### src/rtl/io_bridge_pkg.sv
// Shared defaults and FIFO occupancy encoding for the host/processor IO bridge.
// No logic; imported by io_fifo and io_bridge.
package io_bridge_pkg;

    localparam int WORD_W_DEF = 16;
    localparam int DEPTH_DEF  = 4;

    typedef enum logic [1:0] {
        FIFO_EMPTY   = 2'd0,
        FIFO_PARTIAL = 2'd1,
        FIFO_FULL    = 2'd2
    } fifo_state_t;

endpackage

### src/rtl/io_fifo.sv
// First-word-fall-through FIFO: a push at edge N is visible on pop_data after edge N.
// push is ignored when full unless a pop happens in the same cycle; pop is ignored when empty.
module io_fifo
    import io_bridge_pkg::*;
#(
    parameter int DEPTH  = DEPTH_DEF,
    parameter int WORD_W = WORD_W_DEF,
    localparam int PTR_W = $clog2(DEPTH),
    localparam int CNT_W = $clog2(DEPTH) + 1
) (
    input  logic              clock,
    input  logic              reset_n,
    input  logic              push,
    input  logic [WORD_W-1:0] push_data,
    input  logic              pop,
    output logic [WORD_W-1:0] pop_data,
    output logic [CNT_W-1:0]  count,
    output logic              full,
    output logic              empty
);

    logic [WORD_W-1:0] mem [DEPTH];
    logic [PTR_W-1:0]  wr_ptr;
    logic [PTR_W-1:0]  rd_ptr;
    logic [CNT_W-1:0]  count_nxt;
    fifo_state_t       state;
    fifo_state_t       state_nxt;
    logic              do_push;
    logic              do_pop;

    assign do_pop  = pop && (state != FIFO_EMPTY);
    assign do_push = push && ((state != FIFO_FULL) || do_pop);

    always_comb begin
        count_nxt = count;
        state_nxt = state;
        case ({do_push, do_pop})
            2'b10:   count_nxt = count + CNT_W'(1);
            2'b01:   count_nxt = count - CNT_W'(1);
            default: count_nxt = count;
        endcase
        // A single push or pop moves count by one, so the state can only step to a neighbour.
        if (count_nxt == '0) begin
            state_nxt = FIFO_EMPTY;
        end else if (count_nxt == CNT_W'(DEPTH)) begin
            state_nxt = FIFO_FULL;
        end else begin
            state_nxt = FIFO_PARTIAL;
        end
    end

    always_ff @(posedge clock or negedge reset_n) begin
        if (!reset_n) begin
            wr_ptr <= '0;
            rd_ptr <= '0;
            count  <= '0;
            state  <= FIFO_EMPTY;
        end else begin
            if (do_push) begin
                wr_ptr <= wr_ptr + PTR_W'(1);
            end
            if (do_pop) begin
                rd_ptr <= rd_ptr + PTR_W'(1);
            end
            count <= count_nxt;
            state <= state_nxt;
        end
    end

    // Storage is left uncleared; consumers mask the head while empty.
    always_ff @(posedge clock) begin
        if (do_push) begin
            mem[wr_ptr] <= push_data;
        end
    end

    assign pop_data = mem[rd_ptr];
    assign empty    = (state == FIFO_EMPTY);
    assign full     = (state == FIFO_FULL);

endmodule

### src/rtl/io_bridge.sv
// Host <-> processor bridge: one FWFT FIFO per direction, zero-latency head, outputs zero when empty.
// Host input is backpressured by host_in_ready; processor writes into a full, non-draining FIFO are dropped and flagged.
module io_bridge
    import io_bridge_pkg::*;
#(
    parameter int DEPTH  = DEPTH_DEF,
    parameter int WORD_W = WORD_W_DEF
) (
    input  logic              clock,
    input  logic              reset_n,
    input  logic [WORD_W-1:0] host_in_data,
    input  logic              host_in_valid,
    output logic              host_in_ready,
    output logic [WORD_W-1:0] cpu_in,
    output logic              cpu_in_avail,
    input  logic              cpu_in_ack,
    input  logic [WORD_W-1:0] cpu_out,
    input  logic              cpu_out_write,
    output logic [WORD_W-1:0] host_out_data,
    output logic              host_out_valid,
    input  logic              host_out_ready,
    output logic              overflow
);

    localparam int CNT_W = $clog2(DEPTH) + 1;

    logic [WORD_W-1:0] in_head;
    logic [CNT_W-1:0]  in_count;
    logic              in_full;
    logic              in_empty;
    logic              in_push;
    logic              in_pop;

    logic [WORD_W-1:0] out_head;
    logic [CNT_W-1:0]  out_count;
    logic              out_full;
    logic              out_empty;
    logic              out_push;
    logic              out_pop;
    logic              overflow_set;
    logic              unused_status;

    // Ready depends only on registered occupancy, never on cpu_in_ack.
    assign host_in_ready = (in_count != CNT_W'(DEPTH));
    assign in_push       = host_in_valid && host_in_ready;
    assign in_pop        = cpu_in_ack && !in_empty;
    assign cpu_in_avail  = !in_empty;
    assign cpu_in        = in_empty ? '0 : in_head;

    io_fifo #(
        .DEPTH  (DEPTH),
        .WORD_W (WORD_W)
    ) u_in_fifo (
        .clock     (clock),
        .reset_n   (reset_n),
        .push      (in_push),
        .push_data (host_in_data),
        .pop       (in_pop),
        .pop_data  (in_head),
        .count     (in_count),
        .full      (in_full),
        .empty     (in_empty)
    );

    // A full output FIFO still takes a write when the host drains a word in the same cycle.
    assign out_pop        = host_out_ready && !out_empty;
    assign out_push       = cpu_out_write && (!out_full || out_pop);
    assign overflow_set   = cpu_out_write && out_full && !out_pop;
    assign host_out_valid = !out_empty;
    assign host_out_data  = out_empty ? '0 : out_head;

    io_fifo #(
        .DEPTH  (DEPTH),
        .WORD_W (WORD_W)
    ) u_out_fifo (
        .clock     (clock),
        .reset_n   (reset_n),
        .push      (out_push),
        .push_data (cpu_out),
        .pop       (out_pop),
        .pop_data  (out_head),
        .count     (out_count),
        .full      (out_full),
        .empty     (out_empty)
    );

    always_ff @(posedge clock or negedge reset_n) begin
        if (!reset_n) begin
            overflow <= 1'b0;
        end else if (overflow_set) begin
            overflow <= 1'b1;
        end
    end

    assign unused_status = ^{in_full, out_count};

endmodule

### config.mk
export PLATFORM = asap7
export DESIGN_NAME = io_bridge
export DESIGN_NICKNAME = d
export VERILOG_FILES = /design/src/rtl/io_bridge_pkg.sv /design/src/rtl/io_fifo.sv /design/src/rtl/io_bridge.sv
export SDC_FILE = /design/constraint.sdc
export NUM_CORES = 1
export LEC_CHECK = 0
export BUFFER_PORTS_ARGS = -buffer_cell BUFx3_ASAP7_75t_R
export CAP_MARGIN = 30
export CORE_MARGIN = 0.75
export CORE_UTILIZATION = 45
export CORNER = TC
export CTS_BUF_LIST = BUFx2_ASAP7_75t_R BUFx4_ASAP7_75t_R BUFx8_ASAP7_75t_R
export CTS_CLUSTER_DIAMETER = 40
export DETAILED_ROUTE_END_ITERATION = 6
export PLACE_DENSITY = 0.7
export REMOVE_ABC_BUFFERS = 1
export SKIP_CTS_REPAIR_TIMING = 1
export SYNTH_ARGS = -nofsm -noshare
export SYNTH_HDL_FRONTEND = slang
export SYNTH_SLANG_ARGS = --single-unit
### constraint.sdc
# times in ps, capacitances in fF
create_clock -name clock -period 310 [get_ports clock]
set_input_delay 15.5 -clock clock [delete_from_list [all_inputs] [get_ports clock]]
set_output_delay 15.5 -clock clock [all_outputs]
set_load 5 [all_outputs]
### asap7_excerpts/config.mk
# From asap7/config.mk (excerpt)
# A value set with ?= is a default, which the design's own settings replace.
export DONT_USE_CELLS          = *x1p*_ASAP7* *xp*_ASAP7*
export DONT_USE_CELLS          += SDF* ICG*
export IO_PLACER_H             ?= M4
export IO_PLACER_V             ?= M5
export MIN_ROUTING_LAYER       ?= M2
export MIN_CLK_ROUTING_LAYER   ?= M4
export MAX_ROUTING_LAYER       ?= M7
### asap7_excerpts/tech.lef
# From asap7/lef/asap7_tech_1x_201209.lef (excerpt)
LAYER M1
  TYPE ROUTING ;
  DIRECTION VERTICAL ;
  PITCH 0.036 ;
  WIDTH 0.018 ;
END M1
LAYER M2
  TYPE ROUTING ;
  DIRECTION HORIZONTAL ;
  WIDTH 0.018 ;
  PITCH 0.045 0.036 ;
END M2
LAYER M3
  TYPE ROUTING ;
  DIRECTION VERTICAL ;
  PITCH 0.036 ;
  WIDTH 0.018 ;
END M3
LAYER M4
  TYPE ROUTING ;
  DIRECTION HORIZONTAL ;
  PITCH 0.048 ;
  WIDTH 0.024 ;
END M4
LAYER M5
  TYPE ROUTING ;
  DIRECTION VERTICAL ;
  PITCH 0.048 ;
  WIDTH 0.024 ;
END M5
LAYER M6
  TYPE ROUTING ;
  DIRECTION HORIZONTAL ;
  PITCH 0.064 ;
  WIDTH 0.032 ;
END M6
LAYER M7
  TYPE ROUTING ;
  DIRECTION VERTICAL ;
  PITCH 0.064 ;
  WIDTH 0.032 ;
  TYPE ROUTING ;
  DIRECTION VERTICAL ;
END M7
# From asap7/lef/asap7sc7p5t_28_R_1x_220121a.lef (excerpt)
SITE asap7sc7p5t
  CLASS CORE ;
  SIZE 0.054 BY 0.270 ;
END asap7sc7p5t
### asap7_excerpts/setRC.tcl
# From asap7/setRC.tcl (excerpt)
# kohm/um and fF/um, for estimates until the routed wires are extracted.
set_layer_rc -layer M2 -resistance 4.62311E-02 -capacitance 1.84542E-01
set_layer_rc -layer M3 -resistance 3.63251E-02 -capacitance 1.53955E-01
set_layer_rc -layer M4 -resistance 2.03083E-02 -capacitance 1.89434E-01
set_layer_rc -layer M5 -resistance 1.93005E-02 -capacitance 1.71593E-01
set_layer_rc -layer M6 -resistance 1.18619E-02 -capacitance 1.76146E-01
set_layer_rc -layer M7 -resistance 1.25311E-02 -capacitance 1.47030E-01
set_wire_rc -signal -resistance 3.23151E-02 -capacitance 1.73323E-01
set_wire_rc -clock -resistance 5.13971E-02 -capacitance 1.44549E-01
### asap7_excerpts/cells.lib
/* Parts of the Liberty data used for synthesis and timing (excerpt, values as in the source). It
   holds, for a selection of cell families, the type with the most instances after synthesis of run
   1. It also covers part of the worst setup path after layout of run 1. Delay tables are given for
   some arcs of that path, cut to the rows and columns near its slews and loads. Of an arc's
   conditions, only those that set its delay on the path are kept. All files have the units and
   conditions of the first. Everything else is left out. */
/* asap7/lib/NLDM/asap7sc7p5t_AO_RVT_TT_nldm_211120.lib.gz */
library (asap7sc7p5t_AO_RVT_TT_nldm_211120) {
  delay_model : table_lookup;
  capacitive_load_unit (1,ff);
  leakage_power_unit : "1pW";
  time_unit : "1ps";
  voltage_unit : "1V";
  input_threshold_pct_fall : 50;
  input_threshold_pct_rise : 50;
  nom_temperature : 25;
  nom_voltage : 0.7;
  output_threshold_pct_fall : 50;
  output_threshold_pct_rise : 50;
  slew_lower_threshold_pct_fall : 10;
  slew_lower_threshold_pct_rise : 10;
  slew_upper_threshold_pct_fall : 90;
  slew_upper_threshold_pct_rise : 90;
  operating_conditions (PVT_0P7V_25C) {
    process : 1;
    temperature : 25;
    voltage : 0.7;
  }
  cell (AO21x1_ASAP7_75t_R) {
    area : 0.08748;
    leakage_power () {
      value : 121.333;
    }
    pin (Y) {
      direction : output;
      function : "(A1 * A2) + (B)";
    }
    pin (A1) {
      direction : input;
      capacitance : 0.556025;
    }
    pin (A2) {
      direction : input;
      capacitance : 0.57002;
    }
    pin (B) {
      direction : input;
      capacitance : 0.570737;
    }
  }
}
/* asap7/lib/NLDM/asap7sc7p5t_INVBUF_RVT_TT_nldm_220122.lib.gz */
library (asap7sc7p5t_INVBUF_RVT_TT_nldm_211120) {
  lu_table_template (delay_template_7x7_x1) {
    variable_1 : input_net_transition;
    variable_2 : total_output_net_capacitance;
  }
  cell (BUFx3_ASAP7_75t_R) {
    area : 0.08748;
    pin (Y) {
      direction : output;
      function : "A";
      timing () {
        related_pin : "A";
        timing_sense : positive_unate;
        timing_type : combinational;
        cell_fall (delay_template_7x7_x1) {
          index_1 ("10, 20");
          index_2 ("2.88, 5.76, 11.52");
          values ( \
            "20.5664, 24.3236, 30.9962", \
            "24.2364, 27.9728, 34.4761" \
          );
        }
      }
    }
    pin (A) {
      direction : input;
      capacitance : 0.62959;
    }
  }
  cell (BUFx5_ASAP7_75t_R) {
    area : 0.11664;
    pin (Y) {
      direction : output;
      function : "A";
      timing () {
        related_pin : "A";
        timing_sense : positive_unate;
        timing_type : combinational;
        cell_rise (delay_template_7x7_x1) {
          index_1 ("40, 80");
          index_2 ("11.52, 23.04");
          values ( \
            "40.1994, 49.8038", \
            "49.3706, 59.0758" \
          );
        }
      }
    }
    pin (A) {
      direction : input;
      capacitance : 0.629797;
    }
  }
  cell (INVx1_ASAP7_75t_R) {
    area : 0.04374;
    leakage_power () {
      value : 51.1588;
    }
    pin (Y) {
      direction : output;
      function : "!A";
    }
    pin (A) {
      direction : input;
      capacitance : 0.619928;
    }
  }
}
/* asap7/lib/NLDM/asap7sc7p5t_OA_RVT_TT_nldm_211120.lib.gz */
library (asap7sc7p5t_OA_RVT_TT_nldm_211120) {
  lu_table_template (delay_template_7x7_x1) {
    variable_1 : input_net_transition;
    variable_2 : total_output_net_capacitance;
  }
  cell (OA211x2_ASAP7_75t_R) {
    area : 0.11664;
    pin (Y) {
      direction : output;
      function : "(A1 * B * C) + (A2 * B * C)";
      timing () {
        related_pin : "B";
        timing_sense : positive_unate;
        timing_type : combinational;
        when : "(A1 * A2 * C)";
        cell_fall (delay_template_7x7_x1) {
          index_1 ("10, 20");
          index_2 ("1.44, 2.88, 5.76");
          values ( \
            "36.8354, 40.8781, 47.2683", \
            "40.1358, 44.159, 50.5925" \
          );
        }
      }
    }
    pin (A1) {
      direction : input;
      capacitance : 0.488092;
    }
    pin (A2) {
      direction : input;
      capacitance : 0.516908;
    }
    pin (B) {
      direction : input;
      capacitance : 0.393812;
    }
    pin (C) {
      direction : input;
      capacitance : 0.404454;
    }
  }
  cell (OA21x2_ASAP7_75t_R) {
    area : 0.10206;
    pin (Y) {
      direction : output;
      function : "(A1 * B) + (A2 * B)";
      timing () {
        related_pin : "A2";
        timing_sense : positive_unate;
        timing_type : combinational;
        cell_fall (delay_template_7x7_x1) {
          index_1 ("5, 10, 20");
          index_2 ("1.44, 2.88");
          values ( \
            "23.7496, 27.2029", \
            "25.1128, 28.5773", \
            "28.2634, 31.7266" \
          );
        }
      }
    }
    pin (A1) {
      direction : input;
      capacitance : 0.554684;
    }
    pin (A2) {
      direction : input;
      capacitance : 0.584891;
    }
    pin (B) {
      direction : input;
      capacitance : 0.572654;
    }
  }
}
/* asap7/lib/NLDM/asap7sc7p5t_SEQ_RVT_TT_nldm_220123.lib */
library (asap7sc7p5t_SEQ_RVT_TT_nldm_220123) {
  lu_table_template (delay_template_7x7) {
    variable_1 : input_net_transition;
    variable_2 : total_output_net_capacitance;
  }
  cell (DFFASRHQNx1_ASAP7_75t_R) {
    area : 0.37908;
    pin (QN) {
      direction : output;
      function : "IQN";
      timing () {
        related_pin : "CLK";
        timing_sense : non_unate;
        timing_type : rising_edge;
        cell_rise (delay_template_7x7) {
          index_1 ("10, 20");
          index_2 ("2.88, 5.76");
          values ( \
            "66.7304, 80.8384", \
            "70.0939, 84.197" \
          );
        }
      }
    }
    pin (CLK) {
      direction : input;
      capacitance : 0.462899;
    }
    pin (D) {
      direction : input;
      capacitance : 0.561679;
    }
    pin (RESETN) {
      direction : input;
      capacitance : 0.73979;
    }
    pin (SETN) {
      direction : input;
      capacitance : 1.07945;
    }
    ff (IQN,IQNN) {
      clear : "!SETN";
      clocked_on : "CLK";
      next_state : "!D";
      preset : "!RESETN";
    }
  }
  cell (DFFHQNx1_ASAP7_75t_R) {
    area : 0.2916;
    leakage_power () {
      value : 229.737;
    }
    pin (QN) {
      direction : output;
      function : "IQN";
    }
    pin (CLK) {
      direction : input;
      capacitance : 0.474736;
    }
    pin (D) {
      direction : input;
      capacitance : 0.558822;
    }
    ff (IQN,IQNN) {
      clocked_on : "CLK";
      next_state : "!D";
    }
  }
}
/* asap7/lib/NLDM/asap7sc7p5t_SIMPLE_RVT_TT_nldm_211120.lib.gz */
library (asap7sc7p5t_SIMPLE_RVT_TT_nldm_211120) {
  lu_table_template (delay_template_7x7_x1) {
    variable_1 : input_net_transition;
    variable_2 : total_output_net_capacitance;
  }
  cell (NAND2x1_ASAP7_75t_R) {
    area : 0.08748;
    leakage_power () {
      value : 91.2355;
    }
    pin (Y) {
      direction : output;
      function : "(!A) + (!B)";
      timing () {
        related_pin : "A";
        timing_sense : negative_unate;
        timing_type : combinational;
        cell_fall (delay_template_7x7_x1) {
          index_1 ("20, 40");
          index_2 ("0.72, 1.44");
          values ( \
            "10.6367, 13.1409", \
            "13.2224, 16.3091" \
          );
        }
      }
    }
    pin (A) {
      direction : input;
      capacitance : 0.990183;
    }
    pin (B) {
      direction : input;
      capacitance : 0.990331;
    }
  }
  cell (NOR2x1_ASAP7_75t_R) {
    area : 0.08748;
    leakage_power () {
      value : 82.0628;
    }
    pin (Y) {
      direction : output;
      function : "(!A * !B)";
    }
    pin (A) {
      direction : input;
      capacitance : 1.00136;
    }
    pin (B) {
      direction : input;
      capacitance : 1.01718;
    }
  }
}
# Cells and area after synthesis of run 1, for the excerpt's cell types
[synth_cells_by_type]
columns = ["cell_type", "count", "area_um2"]
rows = [
  ["NOR2x1", 133, 11.635],
  ["DFFHQNx1", 128, 37.325],
  ["INVx1", 86, 3.762],
  ["AO21x1", 76, 6.648],
  ["NAND2x1", 70, 6.124],
  ["OA211x2", 66, 7.698],
  ["OA21x2", 41, 4.184],
  ["DFFASRHQNx1", 19, 7.203],
  ["BUFx3", 7, 0.612],
  ["other types (23)", 148, 16.767],
  ["total", 774, 101.958],
]

# Cell delays on the worst setup path of the routed design of run 1
# With extracted wires. A load is pins plus wire; the timer also models wire resistance, so a delay can differ from the table's value at that load.
[layout_launch]
path_kind = "register -> output"
launch_clk_at_ps = 76.8
[layout_path_arcs]
columns = ["cell_type", "pins", "edge_in_out", "wire_delay_in_ps", "in_slew_ps", "load_cap_fF", "cell_delay_ps"]
rows = [
  ["DFFASRHQNx1", "CLK -> QN", "rise -> rise", 0.0, 16.6, 3.45, 71.6],
  ["BUFx5", "A -> Y", "rise -> rise", 0.2, 44.9, 13.31, 41.6],
  ["NAND2x1", "A -> Y", "rise -> fall", 3.3, 33.3, 0.51, 11.5],
  ["OA211x2", "B -> Y", "fall -> fall", 0.0, 11.8, 0.67, 35.3],
  ["OA21x2", "A2 -> Y", "fall -> fall", 0.1, 12.8, 1.23, 25.4],
  ["BUFx3", "A -> Y", "fall -> fall", 0.2, 10.5, 5.09, 23.5],
]
[layout_capture]
t_arrival_ps = 289.8
required_time_ps = 294.5
setup_slack_ps = 4.7

==> flow_summary.ini, run 1 <==
[outcome]
status = complete, no violations

[synth]
synthCells = 774
ys_seq_elements = 147
synth_top_flop_cell = DFFHQNx1
yosysUniqueCellTypes = 32
yosys_warnings = 1
synthAdderAreaFrac_pct = 0.200
syn-cell-area_um2 = 102
synth_comb_area_leader = compound AO/OA/AOI/OAI gates
synth-simple-area-share_pct = 20.6
synth_xor_area_share_pct = 1.42
async_reset_ff_share_pct = 12.9
synth_compound_area_share_pct = 25.0
seq_area_frac_synth_pct = 43.7
avgSynthCellArea_um2 = 0.132

[placement]
io_buffer_count = 73
place_congestion = 0.522
dpl_cell_area_um2 = 109
dpl.hpwl_mm = 1.07

[hold_path]
holdCritPathClass = in2reg

[die]
start_util_pct = 45.7
ios = 74
die_y_um = 16.6
dieArea_um2 = 274
core_area_um2 = 223
rows = 55
die_x_um = 16.6

[timing]
maxSlewViolCount = 0
tns_ps = 0
finalSetupViolCount = 0
fmax_mhz = 3280
rsz0062_at_grt = true
finClkSkew_ps = 5.23
tightest_slew_ps = 89.0
hold_viol = 0
max_slew_margin_pct = 72.2
fin_crit_sh_pct = 98.5
holdWs_ps = 1.14
min_period_ps = 305

[cts]
cts_tree = done
cts_buffers = 17
clock-sinks = 147
insertion_delay_ps = 78
h-tree-depth = 4
clkTransAtPathRegs_ps = 17
clk_path_buf_depth = 2
cts_root_buf = BUFx4

[setup_path]
startpoint_type = flop
worstSetupPathType = reg2out
crit_path_end_kind = output port
crit_required_ps = 295
cp_max_fo = 16
worstPathArrival_ps = 290

[routing]
drtPass1Iterations = 4
ant_nets = 0
remaining_drc_errors = 0
drt-total-wl_mm = 1.86
wl_per_cell_um = 1.66
drt_iter0_markers = 124
via_count = 7028
avgViaCountPerCell = 6.27

[pwr]
p_leak_nw = 101
ir_worst_vdd_mv = 9.66
powerDensity_nw_per_um2 = 29600
p_total_w = 0.00369

[grt]
grt_pass1_wl_mm = 2.71
grtUsageTotal_pct = 7.48
grt_pass1_vias = 5887
grt.overflow.total = 0
grt_max_degree = 67

[finish]
fin_area_um2 = 125
synthToLayoutAreaGrowth_pct = 22.4
finalNetCount = 1039
diodes = 0
drive_above_1_share_pct = 45.7

[job]
cap_violations = 0
## synth_stat cells (all sizes together) (7+ instances only)
cell | instances | area share [%]
INV | 88 | 3.8
BUF | 49 | 5.3
OA211 | 66 | 7.6
DFFASRHQN | 19 | 7.1
DFFHQN | 128 | 37
NOR2 | 133 | 11
OA21 | 41 | 4.1
XNOR2 | 7 | 1.1
NAND2 | 71 | 6.1
AO21 | 131 | 12
## routing by layer
metal  global-route usage [%]  vias to the layer above  part of all wire, %  wire length, um
M2                       16.2                     3747                   39              725
M7                          0                        -                    0                0
M3                       15.7                      263                   53              978
M4                       2.68                       46                  6.5              121
M1                          -                     2972                    -                -
M5                       1.68                        0                  1.8               34
M6                          0                        0                    0                0
## cell type report
type                            count  area, um2
Timing Repair Buffer              238       19.8
Multi-Input combinational cell    489       48.2
Tie cell                           19      0.831
Tap cell                          110       3.21
Sequential cell                   147       44.5
Fill cell                        1189       98.1
Inverter                           88       3.91
Clock inverter                     12       1.22
Clock buffer                       18       3.08
## state kept, by name (all words and copies together), names as in the netlist
name and cells:
u_out_fifo.rd_ptr 2, u_in_fifo.state 2, u_in_fifo.count 3, u_in_fifo.wr_ptr 2
overflow 1, u_in_fifo.rd_ptr 2, u_out_fifo.state 2, u_in_fifo.mem 64
u_out_fifo.wr_ptr 2, u_out_fifo.count 3, u_out_fifo.mem 64
## through the flow
stage	std cells	setup WS, ps	utilization [%]
after floorplan	743	-70.9	-
after global placement	944	25.7	48.8
after detailed placement	944	21.5	48.8
after CTS	974	-11.4	50.7
after global routing	1121	-3.15	56.0
final	1121	4.71	56.0
## cells by family after synthesis
logic type               Yosys count
AO/OA/AOI/OAI                    247
XOR/XNOR                           9
other                              1
adder cells (fa/ha/maj)            1
flip-flops                       147
AND/OR/NAND/NOR                  232
buffers and inverters            137
## final timing paths
| path | start | to | slack [ps] | cells past startpoint |
|---|---|---|---|---|
| max | u_out_fifo.rd_ptr[0]$_DFFE_PN0P_ | host_out_data[1] | 5 | 5 |
| min | host_out_ready | u_out_fifo.rd_ptr[0]$_DFFE_PN0P_ | 1 | 5 |
| max reg2reg | u_out_fifo.state[0]$_DFF_PN0_ | u_out_fifo.state[1]$_DFF_PN0_ | 17 | 8 |
| min reg2reg | overflow$_DFFE_PN0P_ | overflow$_DFFE_PN0P_ | 57 | 1 |
| max in group asynchronous | reset_n | u_out_fifo.wr_ptr[1]$_DFFE_PN0P_ | 273 | 5 |
| min in group asynchronous | reset_n | u_in_fifo.count[2]$_DFF_PN0_ | 6 | 5 |
## power by group
group	switching, W	internal (W)
sequential	0.000222	0.00108
clock	0.000222	0.000208
combinational	0.000909	0.00105
## worst max-delay path, stage by stage, from the launching register on
cell and delay [ps]:
DFFASRHQNx1 72, BUFx5 42, NAND2x1 12, OA211x2 35, OA21x2 25, BUFx3 23
## layout by cell type, fill, tap and decap left out, drive strengths merged, types with 2 or more instances in the layout
cell type,n
AND2,4
AO21,131
INV,99
XOR2,2
DFFASRHQN,19
OAI21,4
DFFHQN,128
AND4,5
NAND2,71
OA21,41
OR4,4
XNOR2,7
OR3,5
AND3,4
AOI211,2
TIEHI,19
OA211,66
NOR2,133
OR2,5
BUF,256
(Power assumes the default switching activity.)
==> run 2: changes to the inputs <==
--- a/config.mk
+++ b/config.mk
@@ -7,13 +7,15 @@
 export LEC_CHECK = 0
 export BUFFER_PORTS_ARGS = -buffer_cell BUFx3_ASAP7_75t_R
 export CAP_MARGIN = 30
+export CELL_PAD_IN_SITES_DETAIL_PLACEMENT = 1
+export CELL_PAD_IN_SITES_GLOBAL_PLACEMENT = 1
 export CORE_MARGIN = 0.75
 export CORE_UTILIZATION = 45
 export CORNER = TC
 export CTS_BUF_LIST = BUFx2_ASAP7_75t_R BUFx4_ASAP7_75t_R BUFx8_ASAP7_75t_R
 export CTS_CLUSTER_DIAMETER = 40
 export DETAILED_ROUTE_END_ITERATION = 6
-export PLACE_DENSITY = 0.7
+export PLACE_DENSITY = 0.83
 export REMOVE_ABC_BUFFERS = 1
 export SKIP_CTS_REPAIR_TIMING = 1
 export SYNTH_ARGS = -nofsm -noshare
==> run 2 against run 1 <==
Net effect:
- the run now ends with negative setup slack unresolved
- combinational power increased by 10%
- die area unchanged
- sequential share of layout area decreased by 1.1 points
- maximum frequency decreased by 2.5%
- sequential cell count unchanged
- count of clock-buffer cells in the layout unchanged
- wire length increased by 22%
- critical path depth increased by 1
- clock skew decreased by 0.59 ps
- first-iteration DRC count decreased by 2.4%
- worst setup slack got worse by 7.9 ps
- critical endpoint is now cpu_in[12]
- largest cell class unchanged
==> flow_summary.ini, run 2 (synthesized netlist as in run 1, its figures left out) <==
[hold_path]
hold_end = overflow$_DFFE_PN0P_
holdCritPathClass = in2reg
hold_start = cpu_out_write
min_path_cells = 5

[timing]
rsz0062_at_grt = true
hold_viol = 0
tns_ps = -3.21
max_slew_margin_pct = 69.9
fin_crit_sh_pct = 101
maxSlewViolCount = 0
tightest_slew_ps = 96.4
fmax_mhz = 3190
min_period_ps = 313
finalSetupViolCount = 1
fin_ws_ps = -3.21
finClkSkew_ps = 4.64

[die]
start_util_pct = 45.7
die_x_um = 16.6
rows = 55
die_y_um = 16.6
core_area_um2 = 223
ios = 74
dieArea_um2 = 274

[finish]
layoutNonFillerInstCount = 1130
synthToLayoutAreaGrowth_pct = 26.4
final_common_cell = BUFx2
finalNetCount = 1046
top_regs = u_in_fifo.mem x64, u_out_fifo.mem x64
layout_common_cells = BUFx2 (143), NOR2x1 (133), DFFHQNx1 (128), INVx1 (84), AO21x1 (76)
drive_above_1_share_pct = 46.3
fin_area_um2 = 129
fin_util_pct = 57.8
diodes = 0

[setup_path]
worst_path_most_repeated_cell = BUFx6f
slowest_stage = DFFASRHQNx1
startpoint_type = flop
crit_buf_inv = 3
cp_cell_sequence = BUFx6f > BUFx6f > NAND2x1 > OA211x2 > OA21x2 > BUFx3
cp_max_fo = 8
r2r-end = u_out_fifo.state[1]$_DFF_PN0_
crit_family = buffers and inverters
crit_path_end_kind = output port
r2r_cells = 8
slowest_delay_ps = 68
worstSetupPathType = reg2out
rr_startpoint = u_out_fifo.state[1]$_DFF_PN0_
worstPathArrival_ps = 298
crit_required_ps = 295
reg2reg_slack_ps = 16

[placement]
place_congestion = 0.529
place_inst = 944
dpl.hpwl_mm = 1.19
io_buffer_count = 73
dpl_cell_area_um2 = 109

[cts]
clk_path_buf_depth = 2
clkTransAtPathRegs_ps = 19
insertion_delay_ps = 78
clock-sinks = 147
cts_buffers = 17
h-tree-depth = 4
cts_tree = done
cts_root_buf = BUFx4

[pwr]
p_leak_nw = 106
p_total_w = 0.00393
powerDensity_nw_per_um2 = 30500
ir_worst_vdd_mv = 8.56

[routing]
wl_per_cell_um = 2.01
drt-total-wl_mm = 2.27
drtPass1Iterations = 6
remaining_drc_errors = 0
ant_nets = 0
drt_iter0_markers = 121
via_count = 7416
avgViaCountPerCell = 6.56

[job]
cap_violations = 0

[grt]
grt_pass1_wl_mm = 2.97
grt.overflow.total = 0
grt_max_degree = 67
grt_pass1_vias = 6310
grtUsageTotal_pct = 8.23

[outcome]
violations = negative setup slack
status = complete, but fails checks
-- run 2: metal layers --
metal  vias up  part of all wire [%]  wire, um  GRT usage [%]
M1        2988                     -         -              -
M2        4078                    38       858           18.2
M3         298                    54      1220           16.9
M4          52                   6.6       149           2.88
M5           0                   1.8        42           2.09
M6           0                     0         0              0
M7           -                     0         0              0
-- run 2: worst register-to-register path, stage by stage (launching register included) --
cell	delay (ps)
DFFASRHQNx1	69
AND2x4	31
OR3x1	39
INVx2	16
FAx1	47
INVx1	13
AO21x1	26
OA22x2	28
NOR2x1	11
-- run 2: metrics by stage --
stage | hold slack [ps] | worst slack (ps)
finish | 6.49 | -3.21
global route | 4.55 | -13.5
CTS | -67.1 | -16.5
detailed placement | 22.1 | 20.1
global placement | 21.9 | 26.2
floorplan | -5.66 | -70.9
-- run 2: area by class of cell --
class	count	area (um2)
tap	110	3.21
fill	1573	94.1
multi-input combinational	489	48.3
inverter	88	3.91
sequential	147	44.5
timing repair buffer	245	22.5
clock buffer	18	3.08
tie	19	0.831
clock inverter	14	2.51
-- run 2: worst max-delay path by stage --
stage	startpoint	endpoint	slack (ps)	cells after the start
floorplan	u_in_fifo.rd_ptr[0]$_DFFE_PN0P_	cpu_in[1]	-71	2
global placement	u_out_fifo.state[1]$_DFF_PN0_	u_out_fifo.state[1]$_DFF_PN0_	26	8
CTS	u_out_fifo.rd_ptr[1]$_DFFE_PN0P_	host_out_data[1]	-17	4
detailed placement	u_out_fifo.state[1]$_DFF_PN0_	u_out_fifo.state[1]$_DFF_PN0_	20	8
finish	u_in_fifo.rd_ptr[0]$_DFFE_PN0P_	cpu_in[12]	-3	6
global route	u_in_fifo.rd_ptr[0]$_DFFE_PN0P_	cpu_in[12]	-14	6
-- run 2: power breakdown --
part           leakage (nW)  internal (W)  switching (W)
Combinational          67.4       0.00118       0.000985
Sequential             32.8       0.00107       0.000229
Clock                  5.98      0.000218       0.000248
==> run 3: changes to the inputs <==
--- a/config.mk
+++ b/config.mk
@@ -9,7 +9,7 @@
 export CAP_MARGIN = 30
 export CELL_PAD_IN_SITES_DETAIL_PLACEMENT = 1
 export CELL_PAD_IN_SITES_GLOBAL_PLACEMENT = 1
-export CORE_MARGIN = 0.75
+export CORE_MARGIN = 1
 export CORE_UTILIZATION = 45
 export CORNER = TC
 export CTS_BUF_LIST = BUFx2_ASAP7_75t_R BUFx4_ASAP7_75t_R BUFx8_ASAP7_75t_R
==> run 3 against run 2 <==
Net effect:
- the flow still finishes with violations (negative setup slack)
- largest power group unchanged
- critical path depth stayed put
- combinational power is 5% lower
- non-clock buffer count is 6 lower
- global-route usage is 0.35 points lower
==> flow_summary.ini, run 3 (synthesized netlist as in run 1, its figures left out) <==
[finish]
diodes = 0
finalNetCount = 1040
drive_above_1_share_pct = 45.8
layout_common_cells = BUFx2 (142), NOR2x1 (133), DFFHQNx1 (128), INVx1 (84), AO21x1 (76)
fin_area_um2 = 126
final_common_cell = BUFx2
layoutNonFillerInstCount = 1124
n_fill_cell = 1584
fin_util_pct = 56.6
synthToLayoutAreaGrowth_pct = 23.8
top_regs = u_in_fifo.mem x64, u_out_fifo.mem x64

[timing]
maxSlewViolCount = 0
fmax_mhz = 3210
fin_ws_ps = -1.25
rsz0062_at_grt = true
tightest_slew_ps = 96.0
max_slew_margin_pct = 70.0
fin_crit_sh_pct = 100
holdWs_ps = 6.33
hold_viol = 0
finalSetupViolCount = 3
finClkSkew_ps = 4.75
min_period_ps = 311

[die]
dieArea_um2 = 291
rows = 55
core_area_um2 = 223
die_x_um = 17.1
ios = 74
die_y_um = 17.1
start_util_pct = 45.7

[setup_path]
worstSetupPathType = reg2out
cp_max_fo = 16
cp_cell_sequence = BUFx6f > BUFx12f > NAND2x1 > OA211x2 > OA21x2 > BUFx4f
slowest_stage = DFFASRHQNx1
startpoint_type = flop
crit_path_end_kind = output port
slowest_delay_ps = 61
worstPathArrival_ps = 296
crit_required_ps = 295

[grt]
busiest_layer = M2
grtUsageTotal_pct = 7.88
grtUsagem4_pct = 2.84
grt_max_degree = 67
grt.overflow.total = 0
grt_pass1_wl_mm = 2.95
m3_usage_pct = 16.2
gr-usage-m2_pct = 17.3
grt_pass1_vias = 6265

[routing]
ant_nets = 0
drt_iter0_markers = 112
wl_per_cell_um = 1.98
remaining_drc_errors = 0
drtPass1Iterations = 4
avgViaCountPerCell = 6.54
via_count = 7355
drt-total-wl_mm = 2.23

[cts]
cts_root_buf = BUFx4
clk_path_buf_depth = 2
cts_buffers = 17
cts_tree = done
clkTransAtPathRegs_ps = 18
h-tree-depth = 4
insertion_delay_ps = 78
clock-sinks = 147

[outcome]
status = complete, but fails checks
violations = negative setup slack

[placement]
place_inst = 944
place_ws_ps = 19.7
place_congestion = 0.528
io_buffer_count = 73
dpl_cell_area_um2 = 109
dpl.hpwl_mm = 1.18

[pwr]
ir_worst_vdd_mv = 8.38
powerDensity_nw_per_um2 = 30100
p_leak_nw = 102

[hold_path]
holdCritPathClass = in2reg

[job]
cap_violations = 0
run 3: final cells by class:
cell class | count | area (um2) | area share, %
Clock buffer | 19 | 3.15 | 2.50
Clock inverter | 13 | 1.85 | 1.47
Inverter | 88 | 3.91 | 3.10
Multi-Input combinational cell | 489 | 48.1 | 38.1
Sequential cell | 147 | 44.5 | 35.3
Tap cell | 110 | 3.21 | 2.54
Tie cell | 19 | 0.831 | 0.658
Timing Repair Buffer | 239 | 20.6 | 16.3
run 3: final timing paths:
kind	startpoint	end	slack (ps)	cells after the start
min in group asynchronous	reset_n	u_in_fifo.count[2]$_DFF_PN0_	8	5
hold reg to reg	overflow$_DFFE_PN0P_	overflow$_DFFE_PN0P_	56	1
setup reg to reg	u_out_fifo.state[1]$_DFF_PN0_	u_out_fifo.state[1]$_DFF_PN0_	16	8
hold / removal	cpu_out_write	overflow$_DFFE_PN0P_	6	5
setup / recovery	u_in_fifo.rd_ptr[0]$_DFFE_PN0P_	cpu_in[10]	-1	6
max in group asynchronous	reset_n	u_in_fifo.count[0]$_DFF_PN0_	270	5
run 3: layer usage:
layer	wire length [um]	vias up
M2	852	4034
M7	0	-
M6	0	0
M4	150	46
M5	53	0
M3	1170	299
M1	-	2976
run 3: stage by stage:
| step | setup TNS (ps) | power (W) |
|---|---|---|
| floorplan | -2299 | 0.00277 |
| global placement | 0 | 0.00311 |
| detailed placement | 0 | 0.00313 |
| CTS | -373 | 0.00358 |
| global route | -155 | 0.00393 |
| finish | -2.88 | 0.00380 |
run 3: critical path: cells and delay by family (launching register included):
family	cells	cell delay, ps
and+or+nand+nor	1	12
DFF	1	61
AOI/OAI and AO/OA	2	61
buffers and inverters	3	69
run 3: where the power goes:
| group | switching [W] | internal, W |
|---|---|---|
| clock | 0.000236 | 0.000216 |
| sequential | 0.000224 | 0.00107 |
| combinational | 0.000955 | 0.00109 |
| total | 0.00142 | 0.00238 |
